### config.mk
export PLATFORM = ihp-sg13g2
export DESIGN_NAME = hazard_ctrl_unit
export DESIGN_NICKNAME = d
export VERILOG_FILES = /design/src/rtl/hazard_ctrl_unit.sv
export SDC_FILE = /design/constraint.sdc
export NUM_CORES = 1
export LEC_CHECK = 0
export BUFFER_PORTS_ARGS = -buffer_cell sg13g2_buf_2
export CAP_MARGIN = 20
export CORE_ASPECT_RATIO = 0.5
export CORE_MARGIN = 20
export CORE_UTILIZATION = 42
export CTS_BUF_LIST = sg13g2_buf_4
export CTS_CLUSTER_DIAMETER = 200
export DETAILED_ROUTE_END_ITERATION = 7
export PLACE_DENSITY = 0.66
export SLEW_MARGIN = 20
export SYNTH_ARGS = -nofsm -noshare
export SYNTH_HDL_FRONTEND = slang
export SYNTH_SLANG_ARGS = --single-unit
### constraint.sdc
create_clock -name clk -period 2.1 [get_ports clk]
set_input_delay 0.42 -clock clk [delete_from_list [all_inputs] [get_ports clk]]
set_output_delay 0.42 -clock clk [all_outputs]
set_load 0.02 [all_outputs]
### src/rtl/hazard_ctrl_unit.sv
`default_nettype none
// +----------------------------------------------------------------------------+
// | Module      : hazard_ctrl_unit                                              |
// | Description : Pipeline hazard controller: memory-wait freeze, redirect      |
// |               flush, load-use bubble and saturating per-cause counters.     |
// | Revision    : 1.0                                                           |
// +----------------------------------------------------------------------------+
module hazard_ctrl_unit #(
  parameter int REG_AW    = 5,
  parameter int MEM_LAT   = 2,
  parameter int STORE_FWD = 1,
  parameter int CNT_W     = 16
) (
  input  logic              clk,
  input  logic              rst_n,
  input  logic [REG_AW-1:0] IF_ID_rs1,
  input  logic [REG_AW-1:0] IF_ID_rs2,
  input  logic [REG_AW-1:0] ID_EX_rd,
  input  logic              ID_EX_mem_read,
  input  logic              ld_sd_mem_read,
  input  logic              ld_sd_mem_write,
  input  logic              pc_src,
  input  logic              EX_MEM_mem_access,
  input  logic              cnt_clr,
  output logic              pc_write,
  output logic              IF_ID_write,
  output logic              ID_EX_write,
  output logic              EX_MEM_write,
  output logic              control_mux_sel,
  output logic              flush,
  output logic              MEM_WB_bubble,
  output logic [CNT_W-1:0]  cnt_load_use,
  output logic [CNT_W-1:0]  cnt_mem_stall,
  output logic [CNT_W-1:0]  cnt_flush
);

  localparam int                  c_wait_w    = $clog2(MEM_LAT) + 1;
  localparam logic [c_wait_w-1:0] c_wait_init = c_wait_w'((MEM_LAT > 1) ? (MEM_LAT - 2) : 0);
  localparam logic                c_has_wait  = (MEM_LAT > 1);
  localparam logic                c_store_fwd = (STORE_FWD != 0);

  typedef enum logic [0:0] {
    ST_RUN      = 1'b0,
    ST_MEM_WAIT = 1'b1
  } state_t;

  state_t              r_state;
  state_t              w_state_nxt;
  logic [c_wait_w-1:0] r_wait_cnt;
  logic [c_wait_w-1:0] w_wait_cnt_nxt;
  logic                w_frz;
  logic                w_rs2_exempt;
  logic                w_load_use;
  logic [2:0]          w_evt;
  logic [CNT_W-1:0]    r_cnt [3];

  always_ff @(posedge clk or negedge rst_n) begin
    if (!rst_n) begin
      r_state    <= ST_RUN;
      r_wait_cnt <= '0;
    end else begin
      r_state    <= w_state_nxt;
      r_wait_cnt <= w_wait_cnt_nxt;
    end
  end

  // The access that triggers the wait is frozen in RUN; MEM_WAIT covers the
  // remaining MEM_LAT-2 frozen cycles plus one release cycle.
  always_comb begin
    w_state_nxt    = r_state;
    w_wait_cnt_nxt = r_wait_cnt;
    w_frz          = 1'b0;
    case (r_state)
      ST_RUN: begin
        if (EX_MEM_mem_access && c_has_wait) begin
          w_frz          = 1'b1;
          w_state_nxt    = ST_MEM_WAIT;
          w_wait_cnt_nxt = c_wait_init;
        end
      end
      ST_MEM_WAIT: begin
        if (r_wait_cnt != '0) begin
          w_frz          = 1'b1;
          w_wait_cnt_nxt = r_wait_cnt - c_wait_w'(1);
        end else begin
          w_state_nxt    = ST_RUN;
        end
      end
      default: w_state_nxt = ST_RUN;
    endcase
  end

  // rs2 of a load/store is store data and gets forwarded later in the pipe.
  assign w_rs2_exempt = c_store_fwd && (ld_sd_mem_read || ld_sd_mem_write);
  assign w_load_use   = ID_EX_mem_read && (ID_EX_rd != '0) &&
                        ((ID_EX_rd == IF_ID_rs1) ||
                         ((ID_EX_rd == IF_ID_rs2) && !w_rs2_exempt));

  always_comb begin
    pc_write        = 1'b1;
    IF_ID_write     = 1'b1;
    ID_EX_write     = 1'b1;
    EX_MEM_write    = 1'b1;
    control_mux_sel = 1'b0;
    flush           = 1'b0;
    MEM_WB_bubble   = 1'b0;
    if (!rst_n || w_frz) begin
      pc_write      = 1'b0;
      IF_ID_write   = 1'b0;
      ID_EX_write   = 1'b0;
      EX_MEM_write  = 1'b0;
      MEM_WB_bubble = 1'b1;
    end else if (pc_src) begin
      flush           = 1'b1;
    end else if (w_load_use) begin
      pc_write        = 1'b0;
      IF_ID_write     = 1'b0;
      control_mux_sel = 1'b1;
    end
  end

  assign w_evt = {flush, w_frz, control_mux_sel};

  genvar gi;
  for (gi = 0; gi < 3; gi++) begin : g_cnt
    always_ff @(posedge clk or negedge rst_n) begin
      if (!rst_n) begin
        r_cnt[gi] <= '0;
      end else if (cnt_clr) begin
        r_cnt[gi] <= '0;
      end else if (w_evt[gi] && (r_cnt[gi] != '1)) begin
        r_cnt[gi] <= r_cnt[gi] + CNT_W'(1);
      end
    end
  end

  assign cnt_load_use  = r_cnt[0];
  assign cnt_mem_stall = r_cnt[1];
  assign cnt_flush     = r_cnt[2];

endmodule
`default_nettype wire

### ihp-sg13g2_excerpts/config.mk
# Some lines of ihp-sg13g2/config.mk
# The design's config.mk overrides what is set with ?=.
export DONT_USE_CELLS += \
sg13g2_lgcp_1 \
sg13g2_sighold \
sg13g2_slgcp_1 \
sg13g2_dfrbp_2
export MIN_ROUTING_LAYER    ?= Metal2
export MAX_ROUTING_LAYER    ?= Metal5
### ihp-sg13g2_excerpts/tech.lef
# Some lines of ihp-sg13g2/lef/sg13g2_tech.lef
LAYER Metal2
  TYPE ROUTING ;
  DIRECTION VERTICAL ;
  PITCH 0.48 ;
  WIDTH 0.20 ;
END Metal2
LAYER Metal3
  TYPE ROUTING ;
  DIRECTION HORIZONTAL ;
  PITCH 0.42 ;
  WIDTH 0.20 ;
END Metal3
LAYER Metal4
  TYPE ROUTING ;
  DIRECTION VERTICAL ;
  PITCH 0.48 ;
  WIDTH 0.20 ;
END Metal4
LAYER Metal5
  TYPE ROUTING ;
  DIRECTION HORIZONTAL ;
  PITCH 0.42 ;
  WIDTH 0.20 ;
END Metal5
# Some lines of ihp-sg13g2/lef/sg13g2_stdcell.lef
SITE CoreSite
  CLASS CORE ;
  SIZE 0.48 BY 3.78 ;
END CoreSite
### ihp-sg13g2_excerpts/setRC.tcl
# Some lines of ihp-sg13g2/setRC.tcl
# Resistance in kohm and capacitance in pF, per um of wire. Final timing uses extracted values instead.
set_layer_rc -layer Metal2 -resistance 2.53519E-03 -capacitance 1.69121E-04
set_layer_rc -layer Metal3 -resistance 1.54329E-03 -capacitance 1.82832E-04
set_layer_rc -layer Metal4 -resistance 6.31424E-04 -capacitance 1.66454E-04
set_layer_rc -layer Metal5 -resistance 6.84051E-04 -capacitance 8.57431E-05
set_wire_rc -signal -resistance 2.07259E-03 -capacitance 1.73072E-04
set_wire_rc -clock -resistance 2.48603E-03 -capacitance 1.44812E-04
### ihp-sg13g2_excerpts/cells.lib
/* An excerpt, not the whole library; the values are those that the flow read. It holds, for a
   selection of cell families, the type with the most instances after synthesis of run 1. Some cells
   of the worst setup path after synthesis of run 1 are included. Some of that path's arcs have
   their delay table, with only the index points near the path's slews and loads. Everything else is
   left out. */
/* ihp-sg13g2/lib/sg13g2_stdcell_typ_1p20V_25C.lib */
library (sg13g2_stdcell_typ_1p20V_25C) {
  delay_model : table_lookup;
  capacitive_load_unit (1,pf);
  leakage_power_unit : "1pW";
  time_unit : "1ns";
  voltage_unit : "1V";
  input_threshold_pct_fall : 50;
  input_threshold_pct_rise : 50;
  nom_temperature : 25;
  nom_voltage : 1.2;
  output_threshold_pct_fall : 50;
  output_threshold_pct_rise : 50;
  slew_lower_threshold_pct_fall : 20;
  slew_lower_threshold_pct_rise : 20;
  slew_upper_threshold_pct_fall : 80;
  slew_upper_threshold_pct_rise : 80;
  operating_conditions (sg13g2_stdcell_typ_1p20V_25C) {
    process : 1;
    temperature : 25;
    voltage : 1.2;
  }
  lu_table_template (TIMING_DELAY_7x7ds1) {
    variable_1 : input_net_transition;
    variable_2 : total_output_net_capacitance;
  }
  cell (sg13g2_and2_1) {
    area : 9.072;
    pin (X) {
      direction : "output";
      function : "(A*B)";
      timing () {
        related_pin : "A";
        timing_sense : positive_unate;
        timing_type : combinational;
        cell_rise (TIMING_DELAY_7x7ds1) {
          index_1 ("0.0186, 0.0966, 0.174");
          index_2 ("0.001, 0.0234");
          values ( \
            "0.0662975, 0.135082", \
            "0.0984872, 0.168245", \
            "0.119611, 0.190195" \
          );
        }
      }
    }
    pin (A) {
      direction : "input";
      capacitance : 0.00254256;
    }
    pin (B) {
      direction : "input";
      capacitance : 0.00253612;
    }
  }
  cell (sg13g2_buf_1) {
    area : 7.2576;
    pin (X) {
      direction : "output";
      function : "A";
      timing () {
        related_pin : "A";
        timing_sense : positive_unate;
        timing_type : combinational;
        cell_rise (TIMING_DELAY_7x7ds1) {
          index_1 ("0.0966, 0.174, 0.3294");
          index_2 ("0.001, 0.0234");
          values ( \
            "0.0829743, 0.149228", \
            "0.103788, 0.170779", \
            "0.132908, 0.202704" \
          );
        }
      }
    }
    pin (A) {
      direction : "input";
      capacitance : 0.00226339;
    }
  }
  cell (sg13g2_buf_2) {
    area : 9.072;
    pin (X) {
      direction : "output";
      function : "A";
      timing () {
        related_pin : "A";
        timing_sense : positive_unate;
        timing_type : combinational;
        cell_rise (TIMING_DELAY_7x7ds1) {
          index_1 ("0.0186, 0.0966, 0.174");
          index_2 ("0.001, 0.0468");
          values ( \
            "0.0560683, 0.126202", \
            "0.0935084, 0.164723", \
            "0.117733, 0.190429" \
          );
        }
      }
    }
    pin (A) {
      direction : "input";
      capacitance : 0.00261926;
    }
  }
  cell (sg13g2_dfrbpq_1) {
    area : 48.9888;
    cell_leakage_power : 510.516;
    pin (Q) {
      direction : "output";
      function : "IQ";
    }
    pin (CLK) {
      direction : "input";
      capacitance : 0.00276968;
    }
    pin (D) {
      direction : "input";
      capacitance : 0.00141962;
    }
    pin (RESET_B) {
      direction : "input";
      capacitance : 0.00508666;
    }
    ff (IQ,IQN) {
      clear : "RESET_B'";
      clocked_on : "CLK";
      next_state : "D";
    }
  }
  cell (sg13g2_inv_1) {
    area : 5.4432;
    cell_leakage_power : 63.0032;
    pin (Y) {
      direction : "output";
      function : "!(A)";
      timing () {
        related_pin : "A";
        timing_sense : negative_unate;
        timing_type : combinational;
        cell_rise (TIMING_DELAY_7x7ds1) {
          index_1 ("0.0966, 0.174");
          index_2 ("0.0234, 0.039");
          values ( \
            "0.127379, 0.172342", \
            "0.16103, 0.211237" \
          );
        }
      }
    }
    pin (A) {
      direction : "input";
      capacitance : 0.00286745;
    }
  }
  cell (sg13g2_nand2_2) {
    area : 10.8864;
    pin (Y) {
      direction : "output";
      function : "!(A*B)";
      timing () {
        related_pin : "B";
        timing_sense : negative_unate;
        timing_type : combinational;
        cell_fall (TIMING_DELAY_7x7ds1) {
          index_1 ("0.0186, 0.0966");
          index_2 ("0.001, 0.0468");
          values ( \
            "0.0335398, 0.133185", \
            "0.0573555, 0.170153" \
          );
        }
      }
    }
    pin (A) {
      direction : "input";
      capacitance : 0.00559162;
    }
    pin (B) {
      direction : "input";
      capacitance : 0.00571313;
    }
  }
  cell (sg13g2_nand2b_1) {
    area : 9.072;
    pin (Y) {
      direction : "output";
      function : "!(!A_N*B)";
      timing () {
        related_pin : "B";
        timing_sense : negative_unate;
        timing_type : combinational;
        cell_rise (TIMING_DELAY_7x7ds1) {
          index_1 ("0.0186, 0.0966");
          index_2 ("0.001, 0.0234");
          values ( \
            "0.0261567, 0.0904872", \
            "0.0523392, 0.133828" \
          );
        }
      }
    }
    pin (A_N) {
      direction : "input";
      capacitance : 0.00224218;
    }
    pin (B) {
      direction : "input";
      capacitance : 0.00302537;
    }
  }
  cell (sg13g2_nand3_1) {
    area : 9.072;
    cell_leakage_power : 87.1848;
    pin (Y) {
      direction : "output";
      function : "!(A*B*C)";
    }
    pin (A) {
      direction : "input";
      capacitance : 0.00287977;
    }
    pin (B) {
      direction : "input";
      capacitance : 0.00300949;
    }
    pin (C) {
      direction : "input";
      capacitance : 0.00297917;
    }
  }
  cell (sg13g2_nor2_1) {
    area : 7.2576;
    cell_leakage_power : 82.9235;
    pin (Y) {
      direction : "output";
      function : "!(A+B)";
    }
    pin (A) {
      direction : "input";
      capacitance : 0.00304068;
    }
    pin (B) {
      direction : "input";
      capacitance : 0.00291906;
    }
  }
}
# After elaboration in Yosys (flattened, before gate mapping)
# Cells that the tools add are included.
# word_totals
register_bits,51
latch_bits,0
ramBits,0
mem_bits_ro,0
input_bits,23
memories,0
# op_classes
add_sub_neg,4
mul,0
div_mod_pow,0
magnitude_cmp,0
n_eq_ne,7
shift,0
n_mux,22
bitwise_logic,1
n_reduce_logical,17
# op_table
cell,n
16-bit two-way mux,6
16-bit by 1-bit adder with 16-bit output (second input constant),3
16-bit != test (second input constant),3
1-bit two-way mux,12
5-bit == test,2
2-bit nonzero test,4
1-bit logical AND,6
5-bit nonzero test,1
2-bit two-way mux,2
2-bit case mux with 2 select lines,1
1-bit logical OR,3
1-bit zero test,2
2-bit by 1-bit != test with 1-bit output (second input constant),1
2-bit != test (second input constant),1
1-bit case mux with 2 select lines,1
2-bit AND reduction,1
2-bit by 1-bit subtractor with 2-bit output (second input constant),1
1-bit inverter,1

# Depth between registers and ports, before layout
# Gate-level depths: netlist of run 1.
# logic_depth
depth_word,11
mapped_depth,9
mapped_depth_nobuf,8

# Worst setup path before layout of run 1
# No wires, ideal clock.
# synth_path
kind,input to output
start,in EX_MEM_mem_access
end,out pc_write
t_arrival_ps,1233
slack_ps,447
cell_stages,7
path_buffers,2
cell_sequence,nand2b_1 -> and2_1 -> buf_2 -> nand2_2 -> inv_1 -> and2_1 -> buf_1
# synth_between
elab_chain_cells,4
# synth_rtl
element,line_no,rtl
"start, declared",23,"input logic EX_MEM_mem_access,"
1-bit two-way mux,75,if (EX_MEM_mem_access && c_has_wait) begin
1-bit case mux with 2 select lines,73,case (r_state)
1-bit logical OR,107,if (!rst_n || w_frz) begin
1-bit two-way mux,-,
"end, declared",25,"output logic pc_write,"
# Every way passes these cells.

# Worst setup path after layout of run 1
# layout_path
start,in ID_EX_rd[1]
end,out pc_write
# layout_between
elab_chain_cells,7
word_cells_on_any_way,10
classes_between,2 x eq/ne; 3 x mux; 5 x reduce/logical
# layout_rtl
element,line_no,rtl
"start, declared",18,"input logic [REG_AW-1:0] ID_EX_rd,"
5-bit == test,97,((ID_EX_rd == IF_ID_rs2) && !w_rs2_exempt));
1-bit logical AND,97,
1-bit logical OR,96,((ID_EX_rd == IF_ID_rs1) ||
1-bit logical AND *,95,assign w_load_use = ID_EX_mem_read && (ID_EX_rd != '0) &&
1-bit two-way mux *,115,end else if (w_load_use) begin
1-bit two-way mux *,113,end else if (pc_src) begin
1-bit two-way mux *,107,
# Mark *: on every way between the ends. The rest lies on a longest branch, timed or not.

# The excerpt's cells in the synthesized netlist of run 1
# synth_cell_usage
cell,n,area_um2
dfrbpq_1,51,2498.4
nor2_1,44,319.3
nand3_1,20,181.4
inv_1,18,98.0
buf_1,11,79.8
nand2b_1,8,72.6
and2_1,5,45.4
buf_2,2,18.1
nand2_2,1,10.9
other types (21),155,1803.5
all cells,315,5127.5

# Cell delays on the worst setup path before layout of run 1
# No wires, ideal clock.
# synth_launch
kind,input to output
port_arrival_ns,0.4200
# synth_path_arcs
cell,arc,edge_in_out,input_transition_ns,fanout,load_pF,arc_delay_ns,t_out_ns
nand2b_1,B->Y,fall->rise,0.0000,2,0.0057,0.0325,0.4525
and2_1,A->X,rise->rise,0.0375,1,0.0027,0.0792,0.5317
buf_2,A->X,rise->rise,0.0268,6,0.0263,0.0989,0.6306
nand2_2,B->Y,rise->fall,0.0644,6,0.0350,0.1272,0.7578
inv_1,A->Y,fall->rise,0.1150,5,0.0307,0.1569,0.9147
and2_1,A->X,rise->rise,0.1411,2,0.0223,0.1774,1.0921
buf_1,A->X,rise->rise,0.1023,1,0.0200,0.1407,1.2328
# synth_path_end
t_arrival_ns,1.2328
required_ns,1.6800
slack_ns,0.4472

==> flow_summary_export.csv, run 1 <==
group,metric,value,unit
timing,rsz0062_at_grt,"no",
global_route,grt_use_total,0.05962,
timing,post-route-period-util,0.8866,
synth,postSynthCellCount,315,
critical_path,crit_required,1680,ps
synth,syn_nets,338,
critical_path,path_max_fanout,8,
timing,hold_viol,0,
synth,synth-seq-cells,51,
synth,synth.area.mux_share,0.04600,
clock_tree,cts-root-buf,"buf_4",
critical_path,criticalPathCategory,"in -> out",
global_route,grt_overflow_total,0,
clock_tree,cts_buffers,9,
synth,ys.flop_type,"dfrbpq_1",
timing,slew_headroom,0.8528,
timing,setup_viol,0,
place,port_buffers,77,
floorplan,die_area,23180,sq um
synth,synth_cell_type_count,30,
timing,period_minus_slack,1862,ps
synth,synth_comb_area_leader,"simple AND/OR/NAND/NOR gates",
synth,synth_area_leaders,"dfrbpq_1 49%, nor2_1 6.2%, mux2_1 4.6%",
drt,wirelength,10280,um
timing,drv_fanout,0,
cells_and_area,nets,432,
worst_hold_path,min_path_cells,1,
critical_path,cp.arrival,1440,ps
clock_tree,cts_tree,"done",
cells_and_area,diodes,0,
place,place_congestion,0.5168,
synth,seq_area_frac_synth,0.4873,
drt,avgRoutedWirePerCell,24.94,um
drt,drc,0,
pwr,peakVddDrop,2.461,mV
cells_and_area,drive_gt1_frac,0.2209,
clock_tree,clock_tree.buffer_depth,2,
floorplan,die_w,196.3,um
synth,synth_common_cells,"51 x dfrbpq_1, 44 x nor2_1, 20 x nand3_1",
clock_tree,clkSlewWorstSetupHoldPaths,50,ps
timing,tns,0,ps
place,pre_cts_slack,269.6,ps
synth,synth.most_common_cell,"dfrbpq_1",
global_route,grt_max_degree,9,
critical_path,rr_worst_depth,7,
clock_tree,cts_hold_buf,0,
synth,yosys_warnings,1,
synth,synth_simple_gate_area_share,0.2990,
drt,wl_metal4,251,um
floorplan,die_y,118.1,um
drt,drt_iter0_markers,62,
pwr,powerDensity,299.7,nW/um^2
clock_tree,cts_setup_buffers,0,
floorplan,coreArea,11200,sq um
run_status,status,"finished clean",
timing,setup_slack,238.1,ps
run,max_cap_viol_count,0,
drt,ant_nets,0,
worst_hold_path,hold_path.class,"reg -> reg",
timing,drv_slew,0,
critical_path,cp-start-kind,"input port",
floorplan,ios,78,
floorplan,n_tap_cell,0,
drt,dr_wl_metal3,4332,um
cells_and_area,multi_input_area,2433,sq um
synth,synth_top_area_cell,"dfrbpq_1",
global_route,antenna_found_initial,0,
timing,tightest_slew,369.0,ps
critical_path,reg2reg_to,"cnt_load_use[1]",
timing,finClkSkew,6.102,ps
global_route,grt_pass1_vias,2437,
synth,synth.avg_cell_area,16.28,sq um
cells_and_area,fillers,666,
pwr,p_leak,341.7,nW
clock_tree,cts.sink_count,51,
synth,netlist_area,5127,sq um
critical_path,r2r_start,"cnt_load_use[1]",
worst_hold_path,hp-start,"r_wait_cnt[1]",
drt,wl_metal2,5691,um
clock_tree,post_cts_resized,0,
drt,firstDrtPassIters,4,
drt,viasPerCell,5.779,
clock_tree,clkLatencyLatePin,230,ps
clock_tree,htree_levels,3,
timing,max_freq,537.1,MHz
cells_and_area,layout.area.seq,2498,sq um
synth,synth-compound-area-share,0.05591,
critical_path,end_kind,"output pin",
cells_and_area,synthToLayoutAreaGrowth,17.48,%
global_route,grt_pass1_wl,16060,um
floorplan,start_util,0.4577,
drt,via_count,2381,
floorplan,num_rows,19,
place,place_hpwl,8133,um
worst_hold_path,holdPathEnd,"r_wait_cnt[1]",
synth,netlist.area_leader.share,0.4873,
synth,synth-xor-area-share,0.07360,
critical_path,reg2reg_slack,590,ps
-- worst max-delay path, stage by stage --
cell and delay [ps]:
buf_2 80, nand2b_1 80, nand3_1 80, nor4_1 240, o21ai_1 280, and2_1 160, buf_2 100
-- metrics by stage --
stage | total power [W] | hold WS [ps] | instances | utilization | instance area (sq um)
CTS | 0.001819 | 309.5 | 412 | 0.5377 | 6024
floorplan | 0.001389 | 275.3 | 315 | - | 5127
detailed placement | 0.001443 | 294.6 | 398 | 0.5236 | 5866
global placement | 0.001439 | 288.5 | 398 | 0.5236 | 5866
finish | 0.001805 | 313.9 | 412 | 0.5377 | 6024
global route | 0.001860 | 325.9 | 412 | 0.5377 | 6024
-- cells in the final DEF, fill, tap and decap left out, drive strengths merged, types with 12 or more instances in the layout --
cell type  Yosys  final
a21oi         14     14
buf           13    105
dfrbpq        51     51
inv           18     23
mux2          13     13
nand2         14     14
nand3         20     20
nand4         13     13
nor2          44     44
nor2b         17     17
nor3          17     17
o21ai         12     12
xor2          16     16
-- registers in the layout, indices dropped and copies added, names as in the netlist --
signal,count
cnt_load_use,16
r_wait_cnt,2
r_state,1
cnt_flush,16
cnt_mem_stall,16
-- per-layer routing --
layer,GRT usage,part of all wire,up-vias
Metal1,-,-,1313
Metal2,0.1531,0.55,1040
Metal3,0.08979,0.42,28
Metal4,0.004284,0.024,0
Metal5,0,0,-
-- layout make-up --
type / count / area share
inverters: 18 / 0.01627
repair buffers: 96 / 0.1389
clock inverters: 5 / 0.004518
clock buffers: 9 / 0.02169
multi-input cells: 233 / 0.4039
flip-flops and latches: 51 / 0.4148
-- worst max-delay path by stage --
| stage | start | to | slack [ps] | depth (start not counted) |
|---|---|---|---|---|
| after floorplan | EX_MEM_mem_access | pc_write | 450 | 7 |
| after global placement | ld_sd_mem_read | IF_ID_write | 330 | 7 |
| after detailed placement | ID_EX_rd[1] | IF_ID_write | 270 | 7 |
| after CTS | ID_EX_rd[1] | IF_ID_write | 260 | 7 |
| after global routing | ID_EX_rd[1] | pc_write | 150 | 7 |
| final | ID_EX_rd[1] | pc_write | 240 | 7 |
-- cell families (layout without fill, tap and decap cells) --
kind of cell / Yosys count / count (layout)
simple gates: 165 / 165
flops: 51 / 51
buf+inv: 31 / 128
compound gates: 29 / 29
xor+xnor: 26 / 26
mux: 13 / 13
-- power by group --
part / total (W) / switching (W) / internal, W
sequential: 0.00132 / 0.00000587 / 0.00131
clock: 0.000382 / 0.000217 / 0.000165
combinational: 0.000103 / 0.0000633 / 0.0000393
total: 0.00181 / 0.000286 / 0.00152
(Power assumes the default switching activity.)
==> inputs of run 2 (changes only) <==
clock period = 1.85 ns   (was 2.1 ns; I/O delays follow)
==> run 2 against run 1 <==
Net effect: global-route usage grew 0.097 points; routed wire length shrank 1.2%; first-iteration DRC count grew 63%; clock power grew 12%; die area is the same; critical endpoint unchanged; largest power group unchanged.
==> flow_summary_export.csv, run 2 (synthesized netlist as in run 1, its figures left out) <==
group,metric,value,unit
worst_hold_path,hold_path.class,"reg -> reg",
clock_tree,cts_buffers,9,
clock_tree,clkLatencyLatePin,230,ps
drt,ant_nets,0,
cells_and_area,diodes,0,
cells_and_area,synthToLayoutAreaGrowth,18.05,%
timing,post-route-period-util,0.9110,
drt,viasPerCell,5.820,
drt,drt_iter0_markers,101,
critical_path,criticalPathCategory,"in -> out",
global_route,grt_use_total,0.06058,
floorplan,coreArea,11200,sq um
drt,firstDrtPassIters,4,
timing,slew_headroom,0.8727,
timing,hold_viol,0,
critical_path,critPathMostFrequentCell,"buf_2",
drt,avgRoutedWirePerCell,24.41,um
drt,drc,0,
global_route,grt_max_degree,9,
clock_tree,post_cts_resized,0,
timing,max_freq,593.3,MHz
critical_path,rr_worst_depth,6,
global_route,grt_pass1_wl,16280,um
timing,drv_slew,0,
place,dp_cells,402,
clock_tree,clock_tree.buffer_depth,2,
cells_and_area,layout_common_cells,"77 x buf_2, 51 x dfrbpq_1, 44 x nor2_1",
critical_path,path_cells,"buf_2 -> nand2b_1 -> nand3_1 -> nor4_1 -> o21ai_1 -> and2_1 -> buf_2",
floorplan,num_rows,19,
drt,wirelength,10160,um
clock_tree,cts_setup_buffers,0,
clock_tree,cts_tree,"done",
global_route,grt_pass1_vias,2513,
timing,period_minus_slack,1685,ps
run,max_cap_viol_count,0,
clock_tree,cts-root-buf,"buf_4",
place,place_congestion,0.5131,
cells_and_area,layout.cells.most_common,"buf_2",
critical_path,end_kind,"output pin",
run_status,status,"finished clean",
clock_tree,clkSlewWorstSetupHoldPaths,50,ps
timing,tightest_slew,319.2,ps
cells_and_area,nets,436,
timing,tns,0,ps
pwr,p_leak,346.1,nW
pwr,powerDensity,337.9,nW/um^2
timing,drv_fanout,0,
critical_path,cp-start-kind,"input port",
floorplan,n_tap_cell,0,
clock_tree,cts_hold_buf,0,
drt,via_count,2421,
cells_and_area,drive_gt1_frac,0.2188,
global_route,antenna_found_initial,0,
critical_path,crit_required,1480,ps
floorplan,die_y,118.1,um
floorplan,die_w,196.3,um
critical_path,cp_top_family,"simple AND/OR/NAND/NOR gates",
clock_tree,cts.sink_count,51,
global_route,grt_overflow_total,0,
pwr,peakVddDrop,3.369,mV
critical_path,cpPeakStageDelay,240,ps
place,place_hpwl,8251,um
place,port_buffers,77,
timing,rsz0062_at_grt,"no",
worst_hold_path,min_path_cells,1,
critical_path,path_depth,7,
critical_path,cp.arrival,1320,ps
cells_and_area,instances_no_fill,416,
floorplan,die_area,23180,sq um
timing,setup_viol,0,
timing,finClkSkew,5.646,ps
critical_path,cp.buffers_inverters,2,
floorplan,start_util,0.4577,
critical_path,path_max_fanout,6,
clock_tree,htree_levels,3,
floorplan,ios,78,
critical_path,cp_slowest_cell,"o21ai_1",
==> run 2: changes by cell type in the layout (fill, tap and decap cells not counted) <==
cell and change:
buf_1 +4
==> run 2: path summary, 6_finish.rpt <==
path                             startpoint                end  slack [ps]
max reg2reg                cnt_mem_stall[0]  cnt_mem_stall[10]         370
max                             ID_EX_rd[3]           pc_write         160
max in group asynchronous             rst_n    cnt_load_use[2]         510
min reg2reg                   r_wait_cnt[1]      r_wait_cnt[1]         320
min in group asynchronous             rst_n   cnt_load_use[15]         370
min                           r_wait_cnt[1]      r_wait_cnt[1]         320
==> run 2: final cells by class <==
type                            instances  area [sq um]
Fill cell                             644          5151
Clock buffer                            9         130.6
Multi-Input combinational cell        233          2433
Timing Repair Buffer                  100         865.5
Clock inverter                          5         27.22
Sequential cell                        51          2498
Inverter                               18         97.98
==> run 2: report_power, final <==
group	internal, W	total, W	switching [W]
Sequential	0.00149	0.00150	0.00000666
Combinational	0.0000456	0.000117	0.0000716
Clock	0.000188	0.000429	0.000241
Total	0.00173	0.00205	0.000319
==> run 2: through the flow <==
stage | instance area [sq um] | power (W) | hold WS [ps] | worst slack (ps) | utilization
CTS | 6053 | 0.002067 | 320.6 | 132.9 | 0.5402
detailed placement | 5895 | 0.001639 | 301.5 | 196.9 | 0.5262
floorplan | 5127 | 0.001577 | 275.3 | 297.2 | -
finish | 6053 | 0.002045 | 319.7 | 164.6 | 0.5402
global route | 6053 | 0.002117 | 331.9 | 28.88 | 0.5402
global placement | 5895 | 0.001635 | 292.5 | 205.5 | 0.5262
==> run 2: metal layers <==
layer | wire, um | GRT usage
Metal5 | 0 | 0
Metal4 | 170 | 0
Metal3 | 4261 | 0.09008
Metal2 | 5723 | 0.1614
==> inputs of run 3 (changes only) <==
CORE_ASPECT_RATIO = default   (was 0.5)
==> run 3 against run 2 <==
Net effect: sequential share of layout area is essentially flat; final area fell by 0.12%; first-iteration DRC count decreased by 5.0%; clock-buffer cell count is the same; critical path type is now reg -> out; register-to-register slack got worse by 30 ps; critical endpoint is now IF_ID_write.
==> flow_summary_export.csv, run 3 (synthesized netlist as in run 1, its figures left out) <==
group,metric,value,unit
timing,hold_viol,0,
run,max_cap_viol_count,0,
floorplan,num_rows,28,
clock_tree,cts_tree,"done",
timing,post-route-period-util,0.8993,
clock_tree,cts_buffers,9,
critical_path,cp.arrival,1290,ps
global_route,grt_use_total,0.06373,
clock_tree,clock_tree.buffer_depth,2,
timing,period_minus_slack,1664,ps
cells_and_area,diodes,0,
critical_path,critPathMostFrequentCell,"and2_1",
timing,tightest_slew,388.4,ps
global_route,grt_pass1_vias,2588,
pwr,peakVddDrop,4.891,mV
critical_path,rr_worst_depth,7,
global_route,antenna_found_initial,0,
pwr,p_leak,367.7,nW
timing,setup_slack,186.3,ps
critical_path,path_cells,"o21ai_1 -> and2_1 -> nand2_2 -> inv_1 -> and2_1 -> buf_2",
critical_path,criticalPathCategory,"reg -> out",
critical_path,reg2reg_slack,340,ps
drt,wirelength,10250,um
floorplan,start_util,0.4407,
critical_path,r2r_start,"cnt_load_use[1]",
timing,drv_slew,0,
clock_tree,cts_hold_buf,0,
clock_tree,cts_setup_buffers,0,
floorplan,ios,78,
clock_tree,clkSlewWorstSetupHoldPaths,50,ps
clock_tree,cts.sink_count,51,
floorplan,die_w,150.5,um
place,dp_cells,401,
drt,firstDrtPassIters,4,
cells_and_area,layout_common_cells,"77 x buf_2, 51 x dfrbpq_1, 44 x nor2_1",
clock_tree,post_cts_resized,0,
pwr,power,0.002046,W
drt,dr_wl_metal3,5044,um
run_status,status,"finished clean",
global_route,grt_overflow_total,0,
cells_and_area,layout.area.seq,2498,sq um
place,place_congestion,0.5122,
drt,drt_iter0_markers,96,
timing,finClkSkew,4.454,ps
timing,drv_fanout,0,
cells_and_area,instances_no_fill,415,
clock_tree,cts-root-buf,"buf_4",
critical_path,critPathCapture,"IF_ID_write",
drt,wl_metal2,5133,um
floorplan,n_tap_cell,0,
place,pre_cts_slack,207.8,ps
drt,drc,0,
drt,ant_nets,0,
critical_path,crit_required,1480,ps
critical_path,cp_top_family,"simple AND/OR/NAND/NOR gates",
critical_path,path_max_fanout,6,
cells_and_area,nets,435,
cells_and_area,fin_util,0.5197,
timing,rsz0062_at_grt,"no",
place,place_hpwl,8121,um
place,port_buffers,77,
global_route,grt_max_degree,9,
cells_and_area,layout.cells.most_common,"buf_2",
critical_path,path_depth,6,
cells_and_area,drive_gt1_frac,0.2193,
clock_tree,clkLatencyLatePin,240,ps
timing,tns,0,ps
cells_and_area,synthToLayoutAreaGrowth,17.91,%
floorplan,die_y,150.5,um
cells_and_area,fillers,695,
worst_hold_path,hold_path.class,"in -> reg",
pwr,powerDensity,338.4,nW/um^2
critical_path,critPathLaunch,"r_wait_cnt[0]",
critical_path,cp.buffers_inverters,2,
drt,viasPerCell,5.894,
critical_path,cpPeakStageDelay,220,ps
clock_tree,htree_levels,3,
critical_path,cp-start-kind,"flop",
drt,via_count,2446,
critical_path,cp_slowest_cell,"and2_1",
critical_path,end_kind,"output pin",
floorplan,die_area,22650,sq um
floorplan,coreArea,11630,sq um
drt,wl_metal4,73,um
drt,avgRoutedWirePerCell,24.70,um
critical_path,reg2reg_to,"cnt_load_use[4]",
timing,max_freq,601.1,MHz
cells_and_area,multi_input_area,2433,sq um
timing,slew_headroom,0.8451,
timing,setup_viol,0,
global_route,grt_pass1_wl,16110,um
run 3: cell count changes in the layout (fill, tap and decap cells not counted), sizes merged:
cell	before	now
buf	109	108
run 3: worst min-delay path by stage:
| stage | endpoint | cells after the start | start |
|---|---|---|---|
| floorplan | r_wait_cnt[1] | 1 | r_wait_cnt[1] |
| global placement | r_wait_cnt[0] | 2 | r_wait_cnt[1] |
| detailed placement | r_wait_cnt[1] | 1 | r_wait_cnt[1] |
| CTS | cnt_mem_stall[4] | 2 | cnt_clr |
| global route | cnt_mem_stall[4] | 2 | cnt_clr |
| finish | cnt_mem_stall[4] | 2 | cnt_clr |
run 3: routing by layer:
| metal | up-vias | share of wire | global-route usage |
|---|---|---|---|
| Metal5 | - | 0 | 0 |
| Metal4 | 0 | 0.0071 | 0 |
| Metal3 | 17 | 0.49 | 0.1093 |
| Metal2 | 1108 | 0.50 | 0.1500 |
| Metal1 | 1321 | - | - |
run 3: final cells by class:
| cell class | count | share of cell area |
|---|---|---|
| timing repair buffer | 99 | 0.1420 |
| sequential | 51 | 0.4133 |
| clock buffer | 9 | 0.02161 |
| inverter | 18 | 0.01621 |
| clock inverter | 5 | 0.004502 |
| multi-input combinational | 233 | 0.4025 |
run 3: report_power, final:
part / internal, W / switching [W] / total (W)
logic: 0.0000450 / 0.0000713 / 0.000116
clock network: 0.000188 / 0.000242 / 0.000430
registers: 0.00149 / 0.00000700 / 0.00150
run 3: stage by stage:
step / hold WS, ps / cell area (sq um)
after global routing: 279.6 / 6046
after CTS: 288.1 / 6046
after floorplan: 275.3 / 5127
final: 301.4 / 6046
after global placement: 292.6 / 5888
after detailed placement: 296.2 / 5888
run 3: worst reg2reg max path, stage delays in order (launching register included):
cell      delay, ps
dfrbpq_1        260
and4_1          200
and4_1          230
a221oi_1        100
o21ai_1         190
buf_1           230
nand3b_1        110
a21oi_1          70
